$ cat src/rtl/ctrl_pkg.sv
// Shared types for the execute-stage control slice.
//   ctrl_t          : decoded per-instruction control bundle carried from ID into EX
//   ex_state_t      : execute sequencer states
//   dispatch_state  : first EX state for an incoming instruction
package ctrl_pkg;

    typedef struct packed {
        logic       branch;
        logic       jump;
        logic [1:0] result_src;
        logic       mem_read;
        logic       mem_write;
        logic       alu_src;
        logic       reg_write;
        logic [3:0] alu_control;
        logic       alu_op_and;
        logic       funct3_0;
        logic       out_issued;
        logic       in_issued;
        logic       fpu_dispatch;
        logic       fpu_reg_write;
        logic [1:0] write_src;
        logic       s_fpu;
    } ctrl_t;

    typedef enum logic [2:0] {
        IDLE     = 3'd0,
        EXEC     = 3'd1,
        FPU_REQ  = 3'd2,
        FPU_WAIT = 3'd3,
        OUT_REQ  = 3'd4,
        IN_WAIT  = 3'd5
    } ex_state_t;

    // FPU work has priority over port I/O, and output over input, when a
    // bundle flags more than one multi-cycle operation.
    function automatic ex_state_t dispatch_state(input logic fpu_dispatch,
                                                 input logic out_issued,
                                                 input logic in_issued);
        if (fpu_dispatch) return FPU_REQ;
        if (out_issued)   return OUT_REQ;
        if (in_issued)    return IN_WAIT;
        return EXEC;
    endfunction

endpackage

$ cat src/rtl/control_execute_stage_if.sv
// Bundle of the ID->EX handshake, the EX->MEM completion signals, the FPU and
// IO-port handshakes and the stall counter.
//   slave  : execute stage side (control_execute_stage)
//   master : environment side (decode, FPU, IO controller, MEM)
interface control_execute_stage_if #(
    parameter int CNT_W = 16
);
    import ctrl_pkg::*;

    logic             id_valid;
    ctrl_t            id_ctrl;
    logic             id_ready;
    logic             flush_ex;
    logic             ex_valid;
    ctrl_t            ex_ctrl;
    logic             ex_done;
    logic             fpu_req;
    logic             fpu_ack;
    logic             fpu_done;
    logic             out_req;
    logic             out_ack;
    logic             in_req;
    logic             in_valid;
    logic [CNT_W-1:0] stall_cnt;

    modport slave (
        input  id_valid, id_ctrl, flush_ex, fpu_ack, fpu_done, out_ack, in_valid,
        output id_ready, ex_valid, ex_ctrl, ex_done, fpu_req, out_req, in_req, stall_cnt
    );

    modport master (
        output id_valid, id_ctrl, flush_ex, fpu_ack, fpu_done, out_ack, in_valid,
        input  id_ready, ex_valid, ex_ctrl, ex_done, fpu_req, out_req, in_req, stall_cnt
    );

endinterface

$ cat src/rtl/sat_counter.sv
// Saturating up-counter: counts cycles with en_i high, holds at all-ones.
//   clk, rstn : clock, async active-low reset
//   en_i      : count enable
//   cnt_o     : current count
module sat_counter #(
    parameter int CNT_W = 16
) (
    input  logic             clk,
    input  logic             rstn,
    input  logic             en_i,
    output logic [CNT_W-1:0] cnt_o
);

    localparam logic [CNT_W-1:0] CNT_ONE = CNT_W'(1);

    logic [CNT_W-1:0] cnt_q;
    logic [CNT_W-1:0] cnt_d;

    always_comb begin
        cnt_d = cnt_q;
        if (en_i && (cnt_q != '1)) begin
            cnt_d = cnt_q + CNT_ONE;
        end
    end

    always_ff @(posedge clk or negedge rstn) begin
        if (!rstn) begin
            cnt_q <= '0;
        end else begin
            cnt_q <= cnt_d;
        end
    end

    assign cnt_o = cnt_q;

endmodule

$ cat src/rtl/control_execute_stage.sv
// Execute-stage control: ID/EX control register plus sequencer for
// multi-cycle FPU and IO-port operations. Produces back-pressure to decode
// (id_ready), a one-cycle completion pulse toward MEM (ex_done) and a
// saturating count of decode stall cycles.
//   clk, rstn : core clock, async active-low reset
//   bus       : control_execute_stage_if.slave (ID handshake, EX outputs,
//               FPU / output-port / input-port handshakes, stall_cnt)
//
// state    | meaning
// ---------+-------------------------------------------------------------
// IDLE     | no live instruction in EX
// EXEC     | single-cycle op, completes this cycle
// FPU_REQ  | fpu_req high, waiting for fpu_ack
// FPU_WAIT | FPU accepted, waiting for fpu_done (may be killed by flush)
// OUT_REQ  | out_req high, completes on out_ack
// IN_WAIT  | in_req high, completes on in_valid
module control_execute_stage
    import ctrl_pkg::*;
#(
    parameter int CNT_W = 16
) (
    input  logic                  clk,
    input  logic                  rstn,
    control_execute_stage_if.slave bus
);

    ex_state_t state_q, state_d;
    logic      ex_valid_q, ex_valid_d;
    ctrl_t     ex_ctrl_q, ex_ctrl_d;
    logic      killed_q, killed_d;
    logic      fpu_req_q, fpu_req_d;
    logic      out_req_q, out_req_d;
    logic      in_req_q, in_req_d;

    logic      ex_done;
    logic      id_ready;
    logic      accept;
    ex_state_t follow_state;
    logic [CNT_W-1:0] stall_cnt;

    // Completion is decided before readiness so that a finishing instruction
    // can hand the slot to the next one in the same cycle. A flush cancels a
    // pure ALU op and a killed FPU op, but not an IO transfer whose side
    // effect already happened in this cycle.
    always_comb begin
        ex_done = 1'b0;
        case (state_q)
            EXEC:     ex_done = !bus.flush_ex;
            FPU_WAIT: ex_done = bus.fpu_done && !killed_q && !bus.flush_ex;
            OUT_REQ:  ex_done = bus.out_ack;
            IN_WAIT:  ex_done = bus.in_valid;
            default:  ex_done = 1'b0;
        endcase
        ex_done = ex_done && ex_valid_q;
    end

    assign id_ready = !bus.flush_ex && ((state_q == IDLE) || ex_done);
    assign accept   = bus.id_valid && id_ready;

    // Where EX goes after the current instruction leaves: the newly accepted
    // instruction's first state, or IDLE when nothing is taken.
    always_comb begin
        follow_state = IDLE;
        if (accept) begin
            follow_state = dispatch_state(bus.id_ctrl.fpu_dispatch,
                                          bus.id_ctrl.out_issued,
                                          bus.id_ctrl.in_issued);
        end
    end

    always_comb begin
        state_d = state_q;
        case (state_q)
            IDLE: begin
                state_d = follow_state;
            end
            EXEC: begin
                state_d = follow_state;
            end
            FPU_REQ: begin
                if (bus.fpu_ack) begin
                    state_d = FPU_WAIT;
                end else if (bus.flush_ex) begin
                    state_d = IDLE;
                end
            end
            FPU_WAIT: begin
                // A killed op still has to drain the FPU before EX frees up.
                if (bus.fpu_done) begin
                    state_d = follow_state;
                end
            end
            OUT_REQ: begin
                if (bus.out_ack) begin
                    state_d = follow_state;
                end else if (bus.flush_ex) begin
                    state_d = IDLE;
                end
            end
            IN_WAIT: begin
                if (bus.in_valid) begin
                    state_d = follow_state;
                end else if (bus.flush_ex) begin
                    state_d = IDLE;
                end
            end
            default: begin
                state_d = IDLE;
            end
        endcase
    end

    // The kill mark only lives while the FPU op drains; any flush seen on the
    // way into or during FPU_WAIT sets it.
    always_comb begin
        ex_valid_d = (state_d != IDLE);
        ex_ctrl_d  = accept ? bus.id_ctrl : ex_ctrl_q;
        killed_d   = (state_d == FPU_WAIT) && (killed_q || bus.flush_ex);
        fpu_req_d  = (state_d == FPU_REQ);
        out_req_d  = (state_d == OUT_REQ);
        in_req_d   = (state_d == IN_WAIT);
    end

    always_ff @(posedge clk or negedge rstn) begin
        if (!rstn) begin
            state_q    <= IDLE;
            ex_valid_q <= 1'b0;
            ex_ctrl_q  <= '0;
            killed_q   <= 1'b0;
            fpu_req_q  <= 1'b0;
            out_req_q  <= 1'b0;
            in_req_q   <= 1'b0;
        end else begin
            state_q    <= state_d;
            ex_valid_q <= ex_valid_d;
            ex_ctrl_q  <= ex_ctrl_d;
            killed_q   <= killed_d;
            fpu_req_q  <= fpu_req_d;
            out_req_q  <= out_req_d;
            in_req_q   <= in_req_d;
        end
    end

    sat_counter #(
        .CNT_W (CNT_W)
    ) u_stall_cnt (
        .clk   (clk),
        .rstn  (rstn),
        .en_i  (bus.id_valid && !id_ready),
        .cnt_o (stall_cnt)
    );

    assign bus.id_ready  = id_ready;
    assign bus.ex_valid  = ex_valid_q;
    assign bus.ex_ctrl   = ex_ctrl_q;
    assign bus.ex_done   = ex_done;
    assign bus.fpu_req   = fpu_req_q;
    assign bus.out_req   = out_req_q;
    assign bus.in_req    = in_req_q;
    assign bus.stall_cnt = stall_cnt;

endmodule

$ cat src/flat_wrapper.sv
// flat-port wrapper written by rule: the top's interface ports become plain ports
module control_execute_stage_flat import ctrl_pkg::*;
#(
    parameter int CNT_W = 16
)
  (clk, rstn, bus_id_valid, bus_id_ctrl, bus_flush_ex, bus_fpu_ack, bus_fpu_done, bus_out_ack, bus_in_valid, bus_id_ready, bus_ex_valid, bus_ex_ctrl, bus_ex_done, bus_fpu_req, bus_out_req, bus_in_req, bus_stall_cnt);
  control_execute_stage_if #(.CNT_W(CNT_W)) bus_i ();
  input  logic clk;
  input  logic rstn;
  input wire logic [$bits(bus_i.id_valid)-1:0] bus_id_valid;
  input wire logic [$bits(bus_i.id_ctrl)-1:0] bus_id_ctrl;
  input wire logic [$bits(bus_i.flush_ex)-1:0] bus_flush_ex;
  input wire logic [$bits(bus_i.fpu_ack)-1:0] bus_fpu_ack;
  input wire logic [$bits(bus_i.fpu_done)-1:0] bus_fpu_done;
  input wire logic [$bits(bus_i.out_ack)-1:0] bus_out_ack;
  input wire logic [$bits(bus_i.in_valid)-1:0] bus_in_valid;
  output wire logic [$bits(bus_i.id_ready)-1:0] bus_id_ready;
  output wire logic [$bits(bus_i.ex_valid)-1:0] bus_ex_valid;
  output wire logic [$bits(bus_i.ex_ctrl)-1:0] bus_ex_ctrl;
  output wire logic [$bits(bus_i.ex_done)-1:0] bus_ex_done;
  output wire logic [$bits(bus_i.fpu_req)-1:0] bus_fpu_req;
  output wire logic [$bits(bus_i.out_req)-1:0] bus_out_req;
  output wire logic [$bits(bus_i.in_req)-1:0] bus_in_req;
  output wire logic [$bits(bus_i.stall_cnt)-1:0] bus_stall_cnt;
  assign bus_i.id_valid = bus_id_valid;
  assign bus_i.id_ctrl = bus_id_ctrl;
  assign bus_i.flush_ex = bus_flush_ex;
  assign bus_i.fpu_ack = bus_fpu_ack;
  assign bus_i.fpu_done = bus_fpu_done;
  assign bus_i.out_ack = bus_out_ack;
  assign bus_i.in_valid = bus_in_valid;
  assign bus_id_ready = bus_i.id_ready;
  assign bus_ex_valid = bus_i.ex_valid;
  assign bus_ex_ctrl = bus_i.ex_ctrl;
  assign bus_ex_done = bus_i.ex_done;
  assign bus_fpu_req = bus_i.fpu_req;
  assign bus_out_req = bus_i.out_req;
  assign bus_in_req = bus_i.in_req;
  assign bus_stall_cnt = bus_i.stall_cnt;
  control_execute_stage #(.CNT_W(CNT_W)) u_core (.clk(clk), .rstn(rstn), .bus(bus_i));
endmodule
$ cat config.mk
export PLATFORM = ihp-sg13g2
export DESIGN_NAME = control_execute_stage_flat
export DESIGN_NICKNAME = d
export VERILOG_FILES = /design/src/rtl/ctrl_pkg.sv /design/src/rtl/control_execute_stage_if.sv /design/src/rtl/sat_counter.sv /design/src/rtl/control_execute_stage.sv /design/src/flat_wrapper.sv
export SDC_FILE = /design/constraint.sdc
export NUM_CORES = 1
export LEC_CHECK = 0
export ABC_CLOCK_PERIOD_IN_PS = 2000
export BUFFER_PORTS_ARGS = -buffer_cell sg13g2_buf_1
export CAP_MARGIN = 5
export CORE_MARGIN = 22
export CORE_UTILIZATION = 57
export DETAILED_ROUTE_END_ITERATION = 10
export PLACE_DENSITY = 0.93
export SYNTH_ARGS = -nofsm -noshare
export SYNTH_HDL_FRONTEND = slang
export SYNTH_SLANG_ARGS = --single-unit
$ cat constraint.sdc
create_clock -name clk -period 2 [get_ports clk]
set_clock_uncertainty 0.05 [all_clocks]
set_input_delay 0.4 -clock clk [delete_from_list [all_inputs] [get_ports clk]]
set_output_delay 0.4 -clock clk [all_outputs]
set_load 0.02 [all_outputs]
==> results of run 1 <==
[layout make-up]
cell class                 instances  area (sq um)  area share, %
sequential                        45          2205          46.59
multi-input combinational        140          1657          35.01
inverter                           9         48.99          1.035
clock inverter                     3         16.33         0.3451
clock buffer                       9         130.6          2.761
timing repair buffer              92         675.0          14.26
[logic make-up after synthesis]
family | count (synthesis) | share of synthesized area, %
flip-flops | 45 | 53.38
multiplexers | 28 | 12.30
XOR/XNOR | 6 | 2.109
AO/OA/AOI/OAI | 31 | 8.829
AND/OR/NAND/NOR | 75 | 16.87
buffers and inverters | 18 | 6.503
[critical path: cells and delay by family]
| kind | cells | cell delay (ps) |
|---|---|---|
| AND/OR/NAND/NOR | 4 | 480 |
| AO/OA/AOI/OAI | 1 | 140 |
| buffers and inverters | 2 | 260 |
[per-stage QoR]
step / util (%) / setup WS (ps) / cell area (sq um) / power, mW / hold WS, ps
2_1_floorplan: - / 496.9 / 4130 / 2.341 / 240.5
5_1_grt: 66.97 / 159.8 / 4732 / 3.047 / 268.2
3_5_place_dp: 64.89 / 206.7 / 4585 / 2.589 / 244.8
3_3_place_gp: 64.89 / 305.5 / 4585 / 2.559 / 241.7
4_1_cts: 66.97 / 260.6 / 4732 / 2.941 / 257.3
6_report: 66.97 / 264.7 / 4732 / 2.910 / 254.6
[state kept, by name, summed over array words and instances (netlist names)]
register,count
u_core.bus.ex_ctrl,21
u_core.u_stall_cnt.cnt_o,16
u_core.killed_q,1
u_core.bus.fpu_req,1
u_core.state_q,3
u_core.bus.in_req,1
u_core.bus.out_req,1
u_core.bus.ex_valid,1
[layer usage]
| metal | GRT usage [%] | wire, um |
|---|---|---|
| Metal2 | 18.03 | 4373 |
| Metal5 | 0 | 0 |
| Metal4 | 0.02912 | 165 |
| Metal3 | 9.023 | 2991 |
[cells in the mapped netlist (2+ instances only)]
cell type / instances / area [sq um]
a21o_1: 2 / 25.40
nand2_1: 12 / 87.09
and2_1: 5 / 45.36
o21ai_1: 8 / 72.58
nor3_1: 4 / 36.29
a21oi_1: 5 / 45.36
xor2_1: 5 / 72.58
and3_1: 3 / 38.10
a221oi_1: 5 / 72.58
nand3_1: 12 / 108.9
or2_1: 2 / 18.14
buf_8: 3 / 70.76
nand4_1: 7 / 76.20
nand2b_1: 9 / 81.65
buf_16: 2 / 90.72
and4_1: 3 / 43.55
dfrbpq_1: 45 / 2204
buf_4: 4 / 58.06
inv_1: 9 / 48.99
nor2_1: 9 / 65.32
mux2_1: 28 / 508.0
nor2b_1: 5 / 45.36
a21oi_2: 8 / 116.1
a22oi_1: 3 / 32.55
[worst max-delay path by stage]
stage	cells past startpoint	slack, ps	from	endpoint
global placement	8	310	bus_flush_ex	u_core.bus.ex_ctrl[12]
detailed placement	8	210	bus_flush_ex	u_core.bus.ex_ctrl[10]
finish	7	260	bus_flush_ex	bus_id_ready
global route	6	160	u_core.state_q[1]	bus_id_ready
CTS	7	260	u_core.state_q[0]	bus_id_ready
floorplan	5	500	bus_flush_ex	bus_id_ready
[power by group through the flow]
| stage | logic, mW | clock network [mW] | registers (mW) |
|---|---|---|---|
| 2_1_floorplan | 0.424 | 0 | 1.92 |
| 3_3_place_gp | 0.791 | 0 | 1.77 |
| 3_5_place_dp | 0.814 | 0 | 1.77 |
| 4_1_cts | 0.813 | 0.363 | 1.77 |
| 5_1_grt | 0.863 | 0.396 | 1.79 |
| 6_report | 0.796 | 0.352 | 1.76 |
==> reports/metrics.yaml, run 1 <==
crit_type: "in2out"
setup_violations: 0
slew_headroom_pct: 86.93
gr-total-overflow: 0
cts-root-buf: "buf_4"
hold_depth: 1
nets: 326
sw_frac_of_total_pct: 26.58
synth-seq-cells: 45
dr.pass1.iters: 4
intPower_mw: 2.136
synth_area_sq_um: 4130
htreeDepth: 3
die_x_um: 129.1
dieArea_sq_um: 16670
num_rows: 22
core_sq_um: 7065
numCtsBuffers: 9
mostFrequentLayoutCells: "buf_1, dfrbpq_1, mux2_1"
timing.rr.end: "u_core.bus.ex_ctrl[10]"
ir_worst_vdd_v: 0.004692
drt_iter0_markers: 109
path_cells: "buf_1 > nor2_1 > nand4_1 > a21oi_2 > nor2_1 > nor2_1 > buf_1"
grt_max_degree: 9
place_congestion: 0.5319
drc: 0
syn-num-nets: 232
max_freq_ghz: 0.5763
status: "finished, final reports clean"
ys.flop_type: "dfrbpq_1"
slowest_stage: "nand4_1"
cts_setup_buffers: 0
dp_hpwl_mm: 6.255
ant_nets: 0
grt_use_total_pct: 6.474
portBuffers: 71
tightest_slew_ps: 327.8
total_leakage_power_nw: 171.3
clk_pin_slew_worst_paths_ps: 40
cts_tree: "done"
critical-path-max-stage-delay_ps: 240
num_vias: 1700
power.density_nw_per_um2: 615.0
first_global_vias: 1740
cts_resized: 0
p_comb_share_pct: 27.4
cp_max_fo: 8
reg2reg_depth: 7
fillCellCount: 352
initial_core_util_pct: 58.45
rsz0062_at_grt: "no"
crit_top_cell: "nor2_1"
dp.cells: 286
antenna_found_initial: 0
synthCells: 203
slew_viol_final: 0
start_kind: "input port"
clock_sinks: 45
fin_crit_sh_pct: 86.76
switchingPower_uw: 773.5
p_seq_share_pct: 60.5
drive_above_1_share_pct: 7.718
finalHoldViolCount: 0
vias_per_cell: 5.705
wl_per_cell_um: 25.27
finalWirelength_mm: 7.530
cp.arrival_ps: 1290
min_path_type: "reg2reg"
r2r_slack_ps: 390
r2r-start: "u_core.state_q[0]"
drv_fanout: 0
hold-path-endpoint: "u_core.u_stall_cnt.cnt_o[10]"
cts_hold_buf: 0
num_io_pins: 72
setup_tns_ps: 0
diodes: 0
fin_crit_ps: 1735
end_kind: "output port"
grt_pass1_wl_mm: 11.38
cts_buffer_depth: 2
cap_violations: 0
die_y_um: 129.1
critPathRequiredTime_ps: 1550
ys_warn_count: 1
taps: 0
syn_avg_cell_area_sq_um: 20.34
syn_to_final_growth_pct: 14.59
hold_start: "u_core.u_stall_cnt.cnt_o[10]"
final_common_cell: "buf_1"
clk_latency_ps: 220
power_frac_clock_pct: 12.1
layout.cells.non_filler: 298
synth.distinct_cells: 29
yosysSeqAreaShare_pct: 53.38
(Power assumes the default switching activity.)
==> inputs of run 2 (changes only) <==
--- a/config.mk
+++ b/config.mk
@@ -5,13 +5,15 @@
 export SDC_FILE = /design/constraint.sdc
 export NUM_CORES = 1
 export LEC_CHECK = 0
+export ABC_AREA = 1
 export ABC_CLOCK_PERIOD_IN_PS = 2000
 export BUFFER_PORTS_ARGS = -buffer_cell sg13g2_buf_1
 export CAP_MARGIN = 5
 export CORE_MARGIN = 22
-export CORE_UTILIZATION = 57
+export CORE_UTILIZATION = 56
 export DETAILED_ROUTE_END_ITERATION = 10
-export PLACE_DENSITY = 0.93
+export PLACE_DENSITY_LB_ADDON = 0.05
+export RECOVER_POWER = 50
 export SYNTH_ARGS = -nofsm -noshare
 export SYNTH_HDL_FRONTEND = slang
 export SYNTH_SLANG_ARGS = --single-unit
==> reports/metrics.yaml, run 2 <==
status: "finished, final reports clean"
mostFrequentLayoutCells: "buf_1, dfrbpq_1, nand2_1"
whs_ps: 255.0
power.density_nw_per_um2: 607.7
fin_crit_sh_pct: 91.62
numCtsBuffers: 9
dr.pass1.iters: 4
ant_nets: 0
num_io_pins: 72
cp_max_fo: 8
core_sq_um: 6554
drive_above_1_share_pct: 6.962
ys.flop_type: "dfrbpq_1"
cts-root-buf: "buf_4"
diodes: 0
fillCellCount: 351
power_frac_clock_pct: 13.0
multi_input_area_sq_um: 1481
yosysTopAreaCell: "dfrbpq_1"
end_kind: "flip-flop"
clock_sinks: 45
cts_tree: "done"
total_leakage_power_nw: 137.7
finalWirelength_mm: 7.322
dieArea_sq_um: 16150
syn-num-nets: 249
synth.distinct_cells: 24
dp.cells: 302
layout.cells.non_filler: 316
grt_use_total_pct: 6.385
placed_cell_area_sq_um: 4454
synthCells: 220
gr-total-overflow: 0
drv_fanout: 0
fin_crit_ps: 1832
syn_to_final_growth_pct: 19.52
die_x_um: 127.1
cap_violations: 0
fin_util_pct: 70.52
synthTopCellsByCount: "dfrbpq_1, nand2_1, inv_1"
grt_pass1_wl_mm: 11.27
nets: 344
portBuffers: 71
finalPower_mw: 2.808
cp.arrival_ps: 1890
tightest_slew_ps: 233.1
path_delay_family: "simple AND/OR/NAND/NOR gates"
synth_area_sq_um: 3866
largest_register_ffs: 21
num_vias: 1651
sw_frac_of_total_pct: 25.85
antenna_found_initial: 0
finalInstanceArea_sq_um: 4621
setup_ws_ps: 167.7
wl_per_cell_um: 23.17
p_comb_share_pct: 25.4
synth_top_cell_area_share_pct: 57.02
drc: 0
synthTopCellsByArea: "dfrbpq_1, mux2_1, nand2_1"
first_global_vias: 1780
vias_per_cell: 5.225
place_congestion: 0.5190
cts_hold_buf: 0
ir_worst_vdd_v: 0.003553
syn_avg_cell_area_sq_um: 17.57
min_path_type: "reg2reg"
dp_worst_setup_slack_ps: 41.95
die_y_um: 127.1
synth-seq-cells: 45
switchingPower_uw: 726.0
start_kind: "flip-flop"
yosysSeqAreaShare_pct: 57.02
critPathRequiredTime_ps: 2060
initial_core_util_pct: 59.00
drt_iter0_markers: 92
synth_most_common_cell: "dfrbpq_1"
intPower_mw: 2.082
clk_pin_slew_worst_paths_ps: 50
path_buf_inv: 2
taps: 0
critical-path-max-stage-delay_ps: 240
crit_type: "reg2reg"
regArea_sq_um: 2205
max_freq_ghz: 0.5458
final_common_cell: "buf_1"
setup_tns_ps: 0
path_cells: "nand2_2 > nor3_2 > nand4_1 > nor3_2 > nand4_1 > nor3_2 > nand3_1 > buf_1 > buf_1 > nand2_1 > nand2_2 > nand2_2"
slowest_stage: "dfrbpq_1"
num_rows: 21
finalHoldViolCount: 0
grt_max_degree: 9
setup_violations: 0
p_seq_share_pct: 61.7
slew_viol_final: 0
ys_warn_count: 1
slew_headroom_pct: 90.70
cts_buffer_depth: 2
htreeDepth: 3
dp_hpwl_mm: 6.051
clk_latency_ps: 220
-- run 2: cell count changes after synthesis, sizes merged, moves of 4 or more --
| cell | delta |
|---|---|
| nand2 | +36 |
| inv | +16 |
| mux2 | -9 |
| nand3 | +9 |
| nand2b | -8 |
| nor2 | +7 |
| a21oi | -6 |
| and2 | -5 |
| nor3 | +5 |
| o21ai | -5 |
| a221oi | -4 |
| buf | -4 |
-- run 2: logic make-up after synthesis --
logic type,share of synthesized area (%)
buffers and inverters,4.880
muxes,8.916
AOI/OAI and AO/OA,3.050
DFF,57.02
xor gates and xnor gates,1.877
and+or+nand+nor,24.26
-- run 2: final cells by class --
| cell class | instances | share of cell area [%] |
|---|---|---|
| clock buffer | 9 | 2.827 |
| clock inverter | 3 | 0.3534 |
| inverter | 25 | 2.945 |
| multi-input combinational | 145 | 32.04 |
| sequential | 45 | 47.70 |
| timing repair buffer | 89 | 14.13 |
-- run 2: path summary, 6_finish.rpt --
kind / start / depth (start not counted) / end / slack (ps)
max: u_core.u_stall_cnt.cnt_o[0] / 12 / u_core.u_stall_cnt.cnt_o[12] / 170
min: u_core.u_stall_cnt.cnt_o[3] / 2 / u_core.u_stall_cnt.cnt_o[3] / 250
max reg2reg: u_core.u_stall_cnt.cnt_o[0] / 12 / u_core.u_stall_cnt.cnt_o[12] / 170
min reg2reg: u_core.u_stall_cnt.cnt_o[3] / 2 / u_core.u_stall_cnt.cnt_o[3] / 250
max in group asynchronous: rstn / 3 / u_core.bus.ex_ctrl[7] / 970
min in group asynchronous: rstn / 1 / u_core.bus.ex_ctrl[4] / 450
-- run 2: worst reg2reg max path, stage by stage (launching register included) --
cell	delay (ps)
dfrbpq_1	240
nand2_2	100
nor3_2	90
nand4_1	180
nor3_2	120
nand4_1	210
nor3_2	150
nand3_1	150
buf_1	160
buf_1	130
nand2_1	60
nand2_2	50
nand2_2	30
-- run 2: timing repair --
item,4_1_cts,5_1_grt
resized for setup,0,1
setup buffers,0,2
endpoints found under the setup margin,0,4
-- run 2: routing by layer --
layer	track usage (%)	up-vias	wire length (um)
Metal3	9.468	12	2993
Metal2	17.04	691	4287
Metal4	0	0	40
Metal1	-	948	-
Metal5	0	-	0
-- run 2: power by group through the flow --
stage	clock network [mW]	logic, mW	registers, mW
floorplan	0	0.303	1.89
global placement	0	0.722	1.74
detailed placement	0	0.729	1.75
CTS	0.377	0.730	1.73
global route	0.406	0.777	1.75
finish	0.364	0.713	1.73
==> inputs of run 3 (changes only) <==
--- a/config.mk
+++ b/config.mk
@@ -13,7 +13,7 @@
 export CORE_UTILIZATION = 56
 export DETAILED_ROUTE_END_ITERATION = 10
 export PLACE_DENSITY_LB_ADDON = 0.05
-export RECOVER_POWER = 50
+export RECOVER_POWER = 100
 export SYNTH_ARGS = -nofsm -noshare
 export SYNTH_HDL_FRONTEND = slang
 export SYNTH_SLANG_ARGS = --single-unit
==> reports/metrics.yaml, run 3 (synthesis gave the netlist of run 2 again) <==
grt_max_degree: 9
r2r-start: "u_core.u_stall_cnt.cnt_o[0]"
dr.pass1.iters: 4
dieArea_sq_um: 16150
dp_hpwl_mm: 6.051
slew_headroom_pct: 90.70
taps: 0
clock_sinks: 45
finalWirelength_mm: 7.310
whs_ps: 254.9
reg2reg_depth: 12
final_common_cell: "buf_1"
fin_crit_sh_pct: 91.59
fin_crit_ps: 1832
setup_ws_ps: 168.1
min_path_type: "reg2reg"
diodes: 0
syn_to_final_growth_pct: 19.15
htreeDepth: 3
end_kind: "flip-flop"
critPathRequiredTime_ps: 2060
max_freq_ghz: 0.5459
ir_worst_vdd_v: 0.003553
vias_per_cell: 5.203
num_vias: 1644
drive_above_1_share_pct: 6.013
core_sq_um: 6554
nets: 344
critical-path-max-stage-delay_ps: 240
hold_depth: 2
fin_util_pct: 70.29
clk_pin_slew_worst_paths_ps: 50
hold_start: "u_core.u_stall_cnt.cnt_o[3]"
cp_max_fo: 8
path_cells: "nand2_2 > nor3_2 > nand4_1 > nor3_2 > nand4_1 > nor3_2 > nand3_1 > buf_1 > buf_1 > nand2_1 > nand2_2 > nand2_2"
status: "finished, final reports clean"
portBuffers: 71
timing.rr.end: "u_core.u_stall_cnt.cnt_o[12]"
ant_nets: 0
cts_hold_buf: 0
clk_latency_ps: 220
cts-root-buf: "buf_4"
tightest_slew_ps: 233.1
cts_buffer_depth: 2
slowest_stage: "dfrbpq_1"
total_leakage_power_nw: 138.1
initial_core_util_pct: 59.00
start_kind: "flip-flop"
die_x_um: 127.1
grt_use_total_pct: 6.385
cp.arrival_ps: 1890
setup_violations: 0
first_global_vias: 1780
hold-path-endpoint: "u_core.u_stall_cnt.cnt_o[3]"
path_buf_inv: 2
path_delay_family: "simple AND/OR/NAND/NOR gates"
mostFrequentLayoutCells: "buf_1, dfrbpq_1, nand2_1"
num_io_pins: 72
numCtsBuffers: 9
drv_fanout: 0
crit_type: "reg2reg"
gr-total-overflow: 0
drt_iter0_markers: 83
finalHoldViolCount: 0
antenna_found_initial: 0
die_y_um: 127.1
dp_worst_setup_slack_ps: 41.95
slew_viol_final: 0
place_congestion: 0.5190
num_rows: 21
cap_violations: 0
fillCellCount: 353
grt_pass1_wl_mm: 11.27
r2r_slack_ps: 170
largest_register_ffs: 21
drc: 0
cts_tree: "done"
wl_per_cell_um: 23.13
power.density_nw_per_um2: 608.6
run 3: report_power, final:
| part | switching, mW | total [mW] | internal (mW) |
|---|---|---|---|
| logic | 0.419 | 0.709 | 0.290 |
| clock network | 0.193 | 0.363 | 0.170 |
| registers | 0.112 | 1.73 | 1.62 |
run 3: worst max path at each step:
stage                                      startpoint                            to  depth (start not counted)
final                     u_core.u_stall_cnt.cnt_o[0]  u_core.u_stall_cnt.cnt_o[12]                         12
after global placement                   bus_flush_ex   u_core.u_stall_cnt.cnt_o[0]                         12
after global routing      u_core.u_stall_cnt.cnt_o[0]  u_core.u_stall_cnt.cnt_o[12]                         12
after detailed placement                 bus_flush_ex  u_core.u_stall_cnt.cnt_o[13]                         12
after CTS                           u_core.state_q[0]                  bus_id_ready                          7
after floorplan                           bus_out_ack        u_core.bus.ex_ctrl[10]                          9
run 3: what timing repair did:
item,in CTS,in global routing
setup buffers,0,2
endpoints found under the hold margin,0,0
gates resized for setup,0,1
endpoints found under the setup margin,0,4
run 3: worst min-delay path, cell delays in order, from the launching register on:
cell      delay (ps)
dfrbpq_1         190
nand2_1           40
nand2_1           40
run 3: layer usage:
| metal | up-vias | track usage [%] | wire length (um) |
|---|---|---|---|
| Metal1 | 948 | - | - |
| Metal2 | 682 | 17.04 | 4282 |
| Metal3 | 14 | 9.468 | 2983 |
| Metal4 | 0 | 0 | 44 |
| Metal5 | - | 0 | 0 |
run 3: stage by stage:
step	total power, mW	TNS, ps	cells	area [sq um]
detailed placement	2.475	0	302	4454
floorplan	2.195	0	220	3866
CTS	2.839	0	314	4601
global placement	2.460	0	302	4454
finish	2.804	0	316	4607
global route	2.933	-11.69	316	4607
run 3: layout make-up:
class                      count  area [sq um]  area share [%]
clock buffer                   9         130.6           2.836
clock inverter                 3         16.33          0.3545
sequential                    45          2205           47.85
inverter                      25         136.1           2.954
timing repair buffer          89         645.9           14.02
multi-input combinational    145          1473           31.98
